===== src/rtl/adder4.sv =====
// Registered WIDTH-bit ripple-carry adder: {cout,S} = A + B + cin, plus signed overflow.
// One full-adder instance per bit; results land in output registers one cycle after capture.

module adder4_fa (
  input  logic a,
  input  logic b,
  input  logic ci,
  output logic s,
  output logic co
);
  logic p;

  assign p  = a ^ b;
  assign s  = p ^ ci;
  assign co = (a & b) | (ci & p);
endmodule

module adder4 #(
  parameter int WIDTH = 4
) (
  input  logic             clk,
  input  logic             rst,
  input  logic             in_valid,
  input  logic [WIDTH-1:0] A,
  input  logic [WIDTH-1:0] B,
  input  logic             cin,
  output logic [WIDTH-1:0] S,
  output logic             cout,
  output logic             ovf,
  output logic             out_valid
);
  localparam int STAGES = 1;

  typedef struct packed {
    logic [WIDTH-1:0] s;
    logic             cout;
    logic             ovf;
  } res_t;

  logic [WIDTH:0]   c;
  logic [WIDTH-1:0] sum;
  res_t             core;
  res_t             res_q;
  logic             vld_q;
  logic [STAGES:0]  vld_pipe;

  assign c[0] = cin;

  generate
    for (genvar i = 0; i < WIDTH; i++) begin : g_bit
      adder4_fa u_fa (
        .a  (A[i]),
        .b  (B[i]),
        .ci (c[i]),
        .s  (sum[i]),
        .co (c[i+1])
      );
    end
  endgenerate

  // Signed overflow: carry into the MSB disagrees with carry out of it.
  always_comb begin
    core      = '0;
    core.s    = sum;
    core.cout = c[WIDTH];
    core.ovf  = c[WIDTH] ^ c[WIDTH-1];
  end

  // Results only load on a valid beat, so garbage on idle inputs never reaches S/cout/ovf.
  always_ff @(posedge clk) begin
    if (rst)           res_q <= '0;
    else if (in_valid) res_q <= core;
  end

  always_ff @(posedge clk) begin
    if (rst) vld_q <= 1'b0;
    else     vld_q <= vld_pipe[0];
  end

  assign vld_pipe  = {vld_q, in_valid};

  assign S         = res_q.s;
  assign cout      = res_q.cout;
  assign ovf       = res_q.ovf;
  assign out_valid = vld_pipe[STAGES];
endmodule


===== config.mk =====
export PLATFORM = asap7
export DESIGN_NAME = adder4
export DESIGN_NICKNAME = d
export VERILOG_FILES = /design/src/rtl/adder4.sv
export SDC_FILE = /design/constraint.sdc
export NUM_CORES = 1
export LEC_CHECK = 0
export ABC_CLOCK_PERIOD_IN_PS = 645
export BUFFER_PORTS_ARGS = -buffer_cell BUFx2_ASAP7_75t_R
export CAP_MARGIN = 20
export CORE_AREA = 1 1 5.1 5.3
export CORNER = TC
export DETAILED_ROUTE_END_ITERATION = 10
export DIE_AREA = 0 0 6.1 6.3
export GPL_ROUTABILITY_DRIVEN = 1
export MAX_ROUTING_LAYER = M5
export PLACE_DENSITY = 0.57
export SETUP_SLACK_MARGIN = 10.0
export SLEW_MARGIN = 20
export SYNTH_ARGS = -nofsm -noshare
export SYNTH_HDL_FRONTEND = slang
export SYNTH_HIERARCHICAL = 1
export SYNTH_MINIMUM_KEEP_SIZE = 0
export SYNTH_SLANG_ARGS = --single-unit
export TNS_END_PERCENT = 20

===== constraint.sdc =====
# times in ps, capacitances in fF
create_clock -name clk -period 645 [get_ports clk]
set_input_delay 0 -clock clk [delete_from_list [all_inputs] [get_ports clk]]
set_output_delay 0 -clock clk [all_outputs]
set_load 1 [all_outputs]

# [Word level (Yosys, flattened, before mapping)]
# Index checks and enable logic that the tools add are counted.
[totals] mem_bits_ro=0 in_bits=12 latchBits=0 mem_count=0 mem_bits_rw=0 word_cells=25 regBits=7
[classes] shift=0 addsub=0 n_reduce_logical=0 magnitude_cmp=0 muxes=0 bitwise_logic=21 n_mul=0 div_mod_pow=0 n_eq_ne=0
[ops] operator="1-bit bitwise XOR" count=9
[ops] operator="1-bit AND" count=8
[ops] operator="1-bit bitwise OR" count=4

# [Longest topological paths before layout]
# Gate-level depths: netlist (run 1).
[logic_depth] ltp_word=10 depth_mapped=10 ltp_nobuf=10

# [Cells and area by module]
# Netlist (run 1), hierarchy kept.
[by_module_without_submodules] mod="adder4" cells_each=31 area_each_um2=4.082 instances=1
[by_module_without_submodules] mod="adder4_fa" cells_each=3 area_each_um2=0.350 instances=4

# [Least setup slack after synthesis (run 1)]
# OpenSTA, ideal clock, no wires.
[synth_path] kind="in2reg" startpoint="input B[0]" endpoint="register res_q, in the netlist S[3]" stages=9 t_required_ps=624.9 slack_ps=404.2 path_buffers=0 t_arrival_ps=220.6 setup_time_ps=20.1 cell_sequence="FAx1 INVx3 FAx1 INVx3 FAx1 INVx3 FAx1 INVx3 OA211x2"
[synth_lines] item="start, declared" line="25" text="input logic [WIDTH-1:0] B,"
[synth_lines] item="end signal, assigned" line="72" text="else if (in_valid) res_q <= core;"
[synth_lines] item="end, declared" line="43" text="res_t res_q;"

==> results of run 1 <==
==> stage by stage <==
step	instance area [um2]	instances	utilization [%]	worst slack [ps]	total power, W
4_1_cts	7.89	95	48.1	421	0.0000366
5_1_grt	7.89	95	48.1	411	0.0000379
2_1_floorplan	5.48	43	-	404	0.0000227
6_report	7.89	95	48.1	422	0.0000363
3_5_place_dp	7.52	90	45.9	376	0.0000258
3_3_place_gp	7.52	90	45.9	377	0.0000257
==> logic make-up (layout without fill, tap and decap cells) <==
group,count (synthesis),count (layout)
buffers and inverters,18,40
AO/OA/AOI/OAI,7,7
flip-flops,7,7
AND/OR/NAND/NOR,6,6
adder cells (fa/ha/maj),4,4
XOR/XNOR,1,1
==> state kept, by name, indices dropped and copies added, names as in the netlist <==
name,count
ovf,1
cout,1
out_valid,1
S,4
==> layout by cell type, fill, tap and decap left out <==
cell type,Yosys,layout
OA211x2,5,5
FAx1,4,4
NAND2x1,5,5
OA21x2,2,2
XOR2x2,1,1
AND2x2,1,1
BUFx2,0,23
DFFHQNx1,7,7
INVx1,8,8
INVx3,9,9
==> repair_timing <==
| action | in CTS | in global routing |
|---|---|---|
| hold endpoints to repair | 1 | 0 |
| setup endpoints to repair | 0 | 0 |
| hold buffers | 1 | 0 |
==> area by class of cell <==
class | count | area share [%]
Multi-Input combinational cell | 18 | 29.0
Sequential cell | 7 | 25.9
Inverter | 17 | 12.8
Tap cell | 30 | 11.1
Clock buffer | 4 | 3.70
Timing Repair Buffer | 19 | 17.6
==> worst max-delay path by stage <==
| stage | startpoint | end | slack (ps) | cells past startpoint |
|---|---|---|---|---|
| floorplan | B[0] | S[3] | 404 | 9 |
| global placement | B[0] | S[3] | 377 | 10 |
| detailed placement | B[0] | S[3] | 376 | 10 |
| CTS | B[0] | S[3] | 421 | 10 |
| global route | B[0] | S[3] | 411 | 10 |
| finish | B[0] | S[3] | 422 | 10 |
==> routing by layer <==
| metal | vias to the layer above | routed length (um) | track usage (%) |
|---|---|---|---|
| M1 | 158 | - | - |
| M5 | 0 | 6 | 2.94 |
| M3 | 22 | 30 | 4.88 |
| M7 | - | 0 | - |
| M6 | 0 | 0 | - |
| M4 | 9 | 12 | 2.29 |
| M2 | 177 | 30 | 6.30 |
==> power breakdown <==
part | leakage (nW) | internal, W | switching, W | total [W]
clock | 0.273 | 0.00000623 | 0.00000464 | 0.0000109
sequential | 1.59 | 0.0000143 | 0.000000637 | 0.0000149
combinational | 3.76 | 0.00000553 | 0.00000496 | 0.0000105
==> worst register-to-register path, stage delays in order, from the launching register on <==
cell,delay [ps]
DFFHQNx1,48
INVx1,14
OA21x2,22
OA21x2,21
==> results_dict.tcl, run 1 <==
set metrics [dict create \
    synthDominantAreaCellType "DFFHQNx1" \
    clock_tree.htree_level_count 1 \
    antenna_cells 0 \
    timing.slew.headroom_pct 80.1 \
    timing.critical_path.arrival_ps 247 \
    area_share_of_the_largest_cell_type_after_synthesis_pct 37.2 \
    async_reset_ff_share_pct 0 \
    max_freq_ghz 4.49 \
    nets 82 \
    floorplan.die.height_um 6.30 \
    multi_input_area_um2 2.29 \
    share_of_cells_above_drive_strength_1_pct 63.1 \
    start_util_pct 33.4 \
    post_synth_inst_count 43 \
    core_area_um2 16.4 \
    seq_area_um2 2.04 \
    holdCritPathClass "in2reg" \
    worst_path_dominant_cell_family "adder cells" \
    fp.dieArea_um2 38.4 \
    synth_seq_cells 7 \
    grt_setup_unrepaired "no" \
    setup_total_negative_slack_ps 0 \
    root_buffer "BUFx2" \
    clk_path_buf_depth 2 \
    dr.first_iter.drc_count 24 \
    firstDrtPassIters 2 \
    detail_route.drc_violations 0 \
    tritoncts.num_buffers 3 \
    clkSlewWorstSetupHoldPaths_ps 14 \
    area_growth_pct 43.9 \
    compound_gate_fraction_of_synth_area_pct 14.4 \
    crit_path_top_delay_cell "FAx1" \
    synth_ff_type "DFFHQNx1" \
    final-setup-viol-count 0 \
    cp_launch_type "input pin" \
    dominant_combinational_cell_family_by_area_after_synthesis "buffers and inverters" \
    setup.worst_path.end_class "register" \
    grt-ovfl-total 0 \
    power.density_cell_area_mw_per_mm2 4600 \
    final_worst_path_cycle_share_pct 34.5 \
    post-cts-setup-buffer-count 0 \
    ff2ff_path_depth 3 \
    timing.rr.start "ovf" \
    syn_avg_cell_area_um2 0.127 \
    grt_max_degree 12 \
    tritoncts_clock_tree "done" \
    rows 15 \
    max_cap_viol_count 0 \
    first_global_vias 389 \
    dp.final_hpwl_um 73.8 \
    synth_sequential_area_ratio_pct 37.2 \
    critical_path_buf_inv_count 5 \
    timing.critical_path.fanout_max 2 \
    drt_wl_cell_um 0.842 \
    globalplace.congestion 0.513 \
    hold_ws_ps 1.98 \
    finClkSkew_ps 0 \
    design.portCount 19 \
    postSynthNetCount 59 \
    clkSinkCount 7 \
    run_status "finished, final reports clean" \
    cts.repair.resized 0 \
    synth.most_common_cell "INVx3" \
    timing.hold.worst_endpoint "out_valid" \
    post_synth_fa_ha_maj_area_fraction_pct 14.9 \
    post_drt_via_cell_ratio 3.85 \
    die_width_um 6.10 \
    hold_start "rst" \
    cell_types_with_the_highest_counts_after_synthesis "INVx3, INVx1, DFFHQNx1, NAND2x1, OA211x2" \
    num-fill-cells 100 \
    period_needed_ps 223 \
    power.static_leakage_nw 5.62 \
    route.final.wire_length_um 80 \
    setup.worst_path.class "in2reg" \
    total_number_of_vias 366 \
    global_route_wire_length_before_repair_um 151 \
    worst_hold_path.num_cells 3 \
    numPortBuffers 18 \
    ys_top_cells_by_area "DFFHQNx1, FAx1, INVx3" \
    timing.final.max_slew_violations 0 \
    synth.yosys.warnings 36 \
    overall_global_routing_resource_usage_pct 4.21 \
    clk_latency_ps 37 \
    regToRegSetupSlack_ps 530 \
    critical-path-max-stage-delay_ps 60 \
    post_synth_instance_area_um2 5.48 \
    ir_drop_uv 974 \
    worst_slew_pin_slew_ps 63.5 \
    timing.critical_path.cells "BUFx2, FAx1, INVx3, FAx1, INVx3, FAx1, INVx3, FAx1, INVx3, OA211x2" \
    report.final.hold_viol_count 0 \
    antenna_violating_nets_left 0 \
    synth_simple_gate_area_share_pct 9.57 \
    synth_xor_xnor_area_share_pct 2.93 \
    r2r_end "ovf" \
    cp.required_ps 670 \
    synth_cell_type_count 10 \
]
No activity file was read; power rests on OpenSTA's default activity.
==> run 2: changes to the inputs <==
Settings changed: ABC_CLOCK_PERIOD_IN_PS 645 to 190, PLACE_DENSITY 0.57 to 0.59.
Clock period 645 ps to 190 ps, I/O delays scaled along.
==> run 2 against run 1 <==
  * The run now ends with negative hold slack, negative setup slack unresolved
  * Largest cell class unchanged
  * Cell area up 7.8%
  * Cell count up 2.1%
  * Sequential share of layout area down 1.9 points
  * Critical endpoint unchanged
  * Clock-buffer cell count unchanged
  * Worst setup slack worse by 450 ps
==> results_dict.tcl, run 2 (synthesis results as in run 1) <==
set metrics [dict create \
    cp.required_ps 215 \
    clock_tree.htree_level_count 1 \
    layout_setup_ws_ps -32.3 \
    first_global_vias 424 \
    grt_max_degree 12 \
    antenna_cells 0 \
    worst_slew_pin_slew_ps 64.6 \
    clkSinkCount 7 \
    clkSlewWorstSetupHoldPaths_ps 17 \
    hold_ws_ps -0.404 \
    clock_power_share_pct 38.0 \
    sw_frac_of_total_pct 25.4 \
    global_route_wire_length_before_repair_um 157 \
    critical-path-max-stage-delay_ps 50 \
    ir_drop_uv 5850 \
    pint_w 0.000109 \
    failing_checks "negative hold slack, negative setup slack" \
    timing.critical_path.cells "BUFx12f, FAx1, INVx3, FAx1, INVx3, FAx1, INVx3, FAx1, BUFx3, INVx3, OA211x2" \
    share_seq_of_total_power_pct 34.6 \
    die_width_um 6.10 \
    cp_launch_type "input pin" \
    design.portCount 19 \
    firstDrtPassIters 2 \
    run_status "finished with violations" \
    dr.first_iter.drc_count 8 \
    root_buffer "BUFx2" \
    area_growth_pct 55.1 \
    grt_setup_unrepaired "yes" \
    power.static_leakage_nw 6.61 \
    most-common-layout-cells "BUFx2, INVx3, INVx1, DFFHQNx1" \
    timing.slew.headroom_pct 79.8 \
    final_worst_path_cycle_share_pct 117 \
    tritoncts_clock_tree "done" \
    grt-ovfl-total 0 \
    start_util_pct 33.4 \
    max_freq_ghz 4.50 \
    net-switching-power_w 0.0000371 \
    antenna_violating_nets_left 0 \
    layout_commonest_cell "BUFx2" \
    floorplan.die.height_um 6.30 \
    clk_latency_ps 38 \
    fp.dieArea_um2 38.4 \
    globalplace.congestion 0.509 \
    setup.worst_path.end_class "register" \
    setup.worst_path.class "in2reg" \
    finClkSkew_ps 0 \
    drt_wl_cell_um 0.856 \
    route.final.wire_length_um 83 \
    power.density_cell_area_mw_per_mm2 17200 \
    clk_path_buf_depth 2 \
    tritoncts.num_buffers 3 \
    dp.final_hpwl_um 73.4 \
    nets 84 \
    post_drt_via_cell_ratio 3.86 \
    finalNonFillerCells 97 \
    power.combinational.fraction_pct 27.4 \
    crit_path_top_delay_cell "FAx1" \
    core_area_um2 16.4 \
    rows 15 \
    overall_global_routing_resource_usage_pct 4.19 \
    period_needed_ps 222 \
    largest_register_ff_count 4 \
    holdCritPathClass "in2reg" \
    report.final.hold_viol_count 1 \
    detail_route.drc_violations 0 \
    share_of_cells_above_drive_strength_1_pct 64.2 \
    timing.critical_path.arrival_ps 247 \
    final-setup-viol-count 2 \
    placed_cells_incl_taps 92 \
    max_cap_viol_count 0 \
    numPortBuffers 18 \
    timing.final.max_slew_violations 0 \
    timing.critical_path.fanout_max 2 \
    total_number_of_vias 374 \
]
==> run 2: stage by stage <==
stage	setup slack (ps)	setup TNS, ps	util (%)	area [um2]	power, W
detailed placement	-84.8	-234	46.9	7.70	0.0000902
finish	-32.3	-53.7	51.8	8.50	0.000146
floorplan	-50.8	-119	-	5.48	0.0000771
CTS	-39.8	-72.1	51.8	8.50	0.000147
global route	-43.1	-79.2	51.8	8.50	0.000150
global placement	-81.7	-225	46.9	7.70	0.0000899
==> run 2: worst paths after layout <==
path | startpoint | to | slack (ps) | depth (start not counted)
setup / recovery | cin | S[3] | -32 | 11
hold / removal | rst | out_valid | -0.4 | 3
setup reg to reg | ovf | ovf | 74 | 3
hold reg to reg | S[1] | S[1] | 82 | 2
==> run 2: worst max-delay path, delay by kind of cell <==
family | cells | cell delay, ps
AOI/OAI and AO/OA | 1 | 23
buffers and inverters | 6 | 82
adders and majority gates | 4 | 141
==> run 2: layer usage <==
| layer | routed length, um | global-route usage [%] | vias up |
|---|---|---|---|
| M4 | 8 | 1.38 | 8 |
| M1 | - | - | 162 |
| M2 | 30 | 5.68 | 185 |
| M3 | 39 | 6.10 | 19 |
| M5 | 5 | 2.72 | 0 |
| M7 | 0 | - | - |
| M6 | 0 | - | 0 |
==> run 2: area by class of cell <==
| class | instances | area [um2] |
|---|---|---|
| Clock buffer | 4 | 0.423 |
| Timing Repair Buffer | 21 | 1.87 |
| Sequential cell | 7 | 2.04 |
| Fill cell | 112 | 7.90 |
| Inverter | 17 | 1.01 |
| Multi-Input combinational cell | 18 | 2.29 |
| Tap cell | 30 | 0.875 |
==> run 2: power by group through the flow <==
stage / Sequential (W) / Combinational (W) / Clock [W]
4_1_cts: 0.0000505 / 0.0000407 / 0.0000559
3_5_place_dp: 0.0000519 / 0.0000383 / 0
5_1_grt: 0.0000507 / 0.0000422 / 0.0000569
6_report: 0.0000505 / 0.0000400 / 0.0000556
3_3_place_gp: 0.0000518 / 0.0000381 / 0
2_1_floorplan: 0.0000517 / 0.0000254 / 0
==> run 2: what timing repair did <==
| item | CTS | global route |
|---|---|---|
| hold buffers | 1 | 0 |
| endpoints found under the hold margin | 1 | 0 |
| setup buffers | 0 | 0 |
| gates resized for setup | 9 | 0 |
| pin swaps | 5 | 3 |
| endpoints found under the setup margin | 3 | 4 |
==> run 3: changes to the inputs <==
Settings changed: CORE_AREA 1 1 5.1 5.3 to 1.2 1.2 5.3 5.5, DIE_AREA 0 0 6.1 6.3 to 0 0 6.5 6.7.
==> run 3 against run 2 <==
  * The flow finishes with violations (negative setup slack)
  * Sequential share of layout area about the same
  * Sequential cell count is the same
  * Routed wire length stayed put
  * First-iteration DRC count fell by 25%
  * Worst setup slack improved by 0.57 ps
  * Via count unchanged
  * Critical path type unchanged
==> results_dict.tcl, run 3 (synthesis results as in run 1) <==
set metrics [dict create \
    run_status "finished with violations" \
    failing_checks "negative setup slack" \
    detailroute.wirelength.m4_um 10 \
    grt_setup_unrepaired "yes" \
    clk_latency_ps 37 \
    nets 84 \
    setup_total_negative_slack_ps -53.7 \
    power.density_cell_area_mw_per_mm2 15100 \
    design.portCount 19 \
    net-switching-power_w 0.0000350 \
    power.combinational.fraction_pct 31.8 \
    fp.dieArea_um2 43.6 \
    overall_global_routing_resource_usage_pct 3.82 \
    drt_wl_cell_um 0.856 \
    max_cap_viol_count 0 \
    clock_tree.htree_level_count 1 \
    use_m3_pct 4.12 \
    cp.required_ps 214 \
    detail_route.drc_violations 0 \
    area_growth_pct 54.8 \
    period_needed_ps 222 \
    timing.critical_path.fanout_max 2 \
    grt_max_degree 12 \
    max_freq_ghz 4.51 \
    die_width_um 6.50 \
    floorplan.die.height_um 6.70 \
    most-common-layout-cells "BUFx2, INVx3, INVx1, DFFHQNx1" \
    hold_ws_ps 2.34 \
    timing.critical_path.arrival_ps 246 \
    dr_wl_m3_um 31 \
    total_number_of_vias 374 \
    dr.first_iter.drc_count 6 \
    first_global_vias 398 \
    globalplace.congestion 0.471 \
    start_util_pct 33.4 \
    r2r_end "ovf" \
    hold_start "rst" \
    ff2ff_path_depth 3 \
    placed_cells_incl_taps 92 \
    setup.worst_path.end_class "register" \
    numPortBuffers 18 \
    grt_util_m2_pct 6.08 \
    antenna_violating_nets_left 0 \
    clock_power_share_pct 28.7 \
    clkSinkCount 7 \
    share_of_cells_above_drive_strength_1_pct 64.2 \
    layout_commonest_cell "BUFx2" \
    sw_frac_of_total_pct 27.4 \
    globalRoute.busiestLayer "M2" \
    cp_launch_type "input pin" \
    pint_w 0.0000929 \
    antenna_cells 0 \
    timing.slew.headroom_pct 80.2 \
    setup.worst_path.class "in2reg" \
    route.final.wire_length_um 83 \
    rows 15 \
    tritoncts_clock_tree "done" \
    crit_end "S[3]" \
    dp.final_hpwl_um 75.5 \
    finalNonFillerCells 97 \
    use_m4_pct 1.45 \
    tritoncts.num_buffers 3 \
    root_buffer "BUFx2" \
    clkSlewWorstSetupHoldPaths_ps 14 \
    clk_path_buf_depth 2 \
    core_area_um2 16.4 \
    layout_setup_ws_ps -31.7 \
    worst_slew_pin_slew_ps 63.5 \
    ir_drop_uv 3640 \
    final_worst_path_cycle_share_pct 117 \
    detail_route.wirelength.m2_um 31 \
    timing.final.max_slew_violations 0 \
    finClkSkew_ps 0 \
    timing.rr.start "ovf" \
    report.final.hold_viol_count 0 \
    power.static_leakage_nw 6.58 \
    holdCritPathClass "in2reg" \
    firstDrtPassIters 3 \
    grt-ovfl-total 0 \
    global_route_wire_length_before_repair_um 151 \
    timing.critical_path.from "A[0]" \
    share_seq_of_total_power_pct 39.6 \
    largest_register_ff_count 4 \
    final-setup-viol-count 2 \
    regToRegSetupSlack_ps 76 \
    post_drt_via_cell_ratio 3.86 \
]
## run 3: cell types whose count changed in the layout (fill, tap and decap cells not counted)
cell     delta
BUFx12f     +1
BUFx6f      -1
BUFx10      -1
BUFx2       +1
## run 3: repair_timing
action | in CTS | in global routing
pin swaps | 5 | 4
endpoints found under the hold margin | 1 | 0
setup endpoints to repair | 3 | 4
setup buffers | 0 | 0
hold buffers | 1 | 0
gates resized for setup | 9 | 1
## run 3: worst min-delay path by stage
stage / slack (ps) / cells past startpoint / end
2_1_floorplan: 7 / 1 / out_valid
3_3_place_gp: 30 / 2 / out_valid
3_5_place_dp: 30 / 2 / out_valid
4_1_cts: 3 / 3 / out_valid
5_1_grt: 4 / 3 / out_valid
6_report: 2 / 3 / out_valid
## run 3: layer usage
metal / part of all wire [%] / vias up
M1: - / 162
M2: 37 / 172
M3: 37 / 30
M4: 12 / 10
M5: 12 / 0
M6: 0 / 0
M7: 0 / -
## run 3: layout make-up
cell class | count | area (um2)
clock buffer | 4 | 0.292
fill | 106 | 7.92
inverter | 17 | 1.01
multi-input combinational | 18 | 2.29
sequential | 7 | 2.04
tap | 30 | 0.875
timing repair buffer | 21 | 1.98
## run 3: through the flow
stage                     setup WS [ps]  utilization [%]  total power [W]  cell area (um2)
after floorplan                   -50.8                -        0.0000771             5.48
after global placement            -82.3             46.9        0.0000900             7.70
after detailed placement          -84.7             46.9        0.0000902             7.70
after CTS                         -39.6             51.0         0.000128             8.37
after global routing              -38.6             51.7         0.000133             8.49
final                             -31.7             51.7         0.000128             8.49
## run 3: power groups by stage
| stage | sequential (W) | clock, W | combinational, W |
|---|---|---|---|
| after CTS | 0.0000506 | 0.0000371 | 0.0000407 |
| after detailed placement | 0.0000519 | 0 | 0.0000383 |
| after global routing | 0.0000508 | 0.0000393 | 0.0000433 |
| after global placement | 0.0000518 | 0 | 0.0000381 |
| after floorplan | 0.0000517 | 0 | 0.0000254 |
| final | 0.0000506 | 0.0000367 | 0.0000406 |
## run 3: critical path: stages
cell and delay (ps):
BUFx12f 13, FAx1 30, INVx3 12, FAx1 30, INVx3 12, FAx1 30
INVx3 14, FAx1 51, BUFx3 25, INVx3 6, OA211x2 23
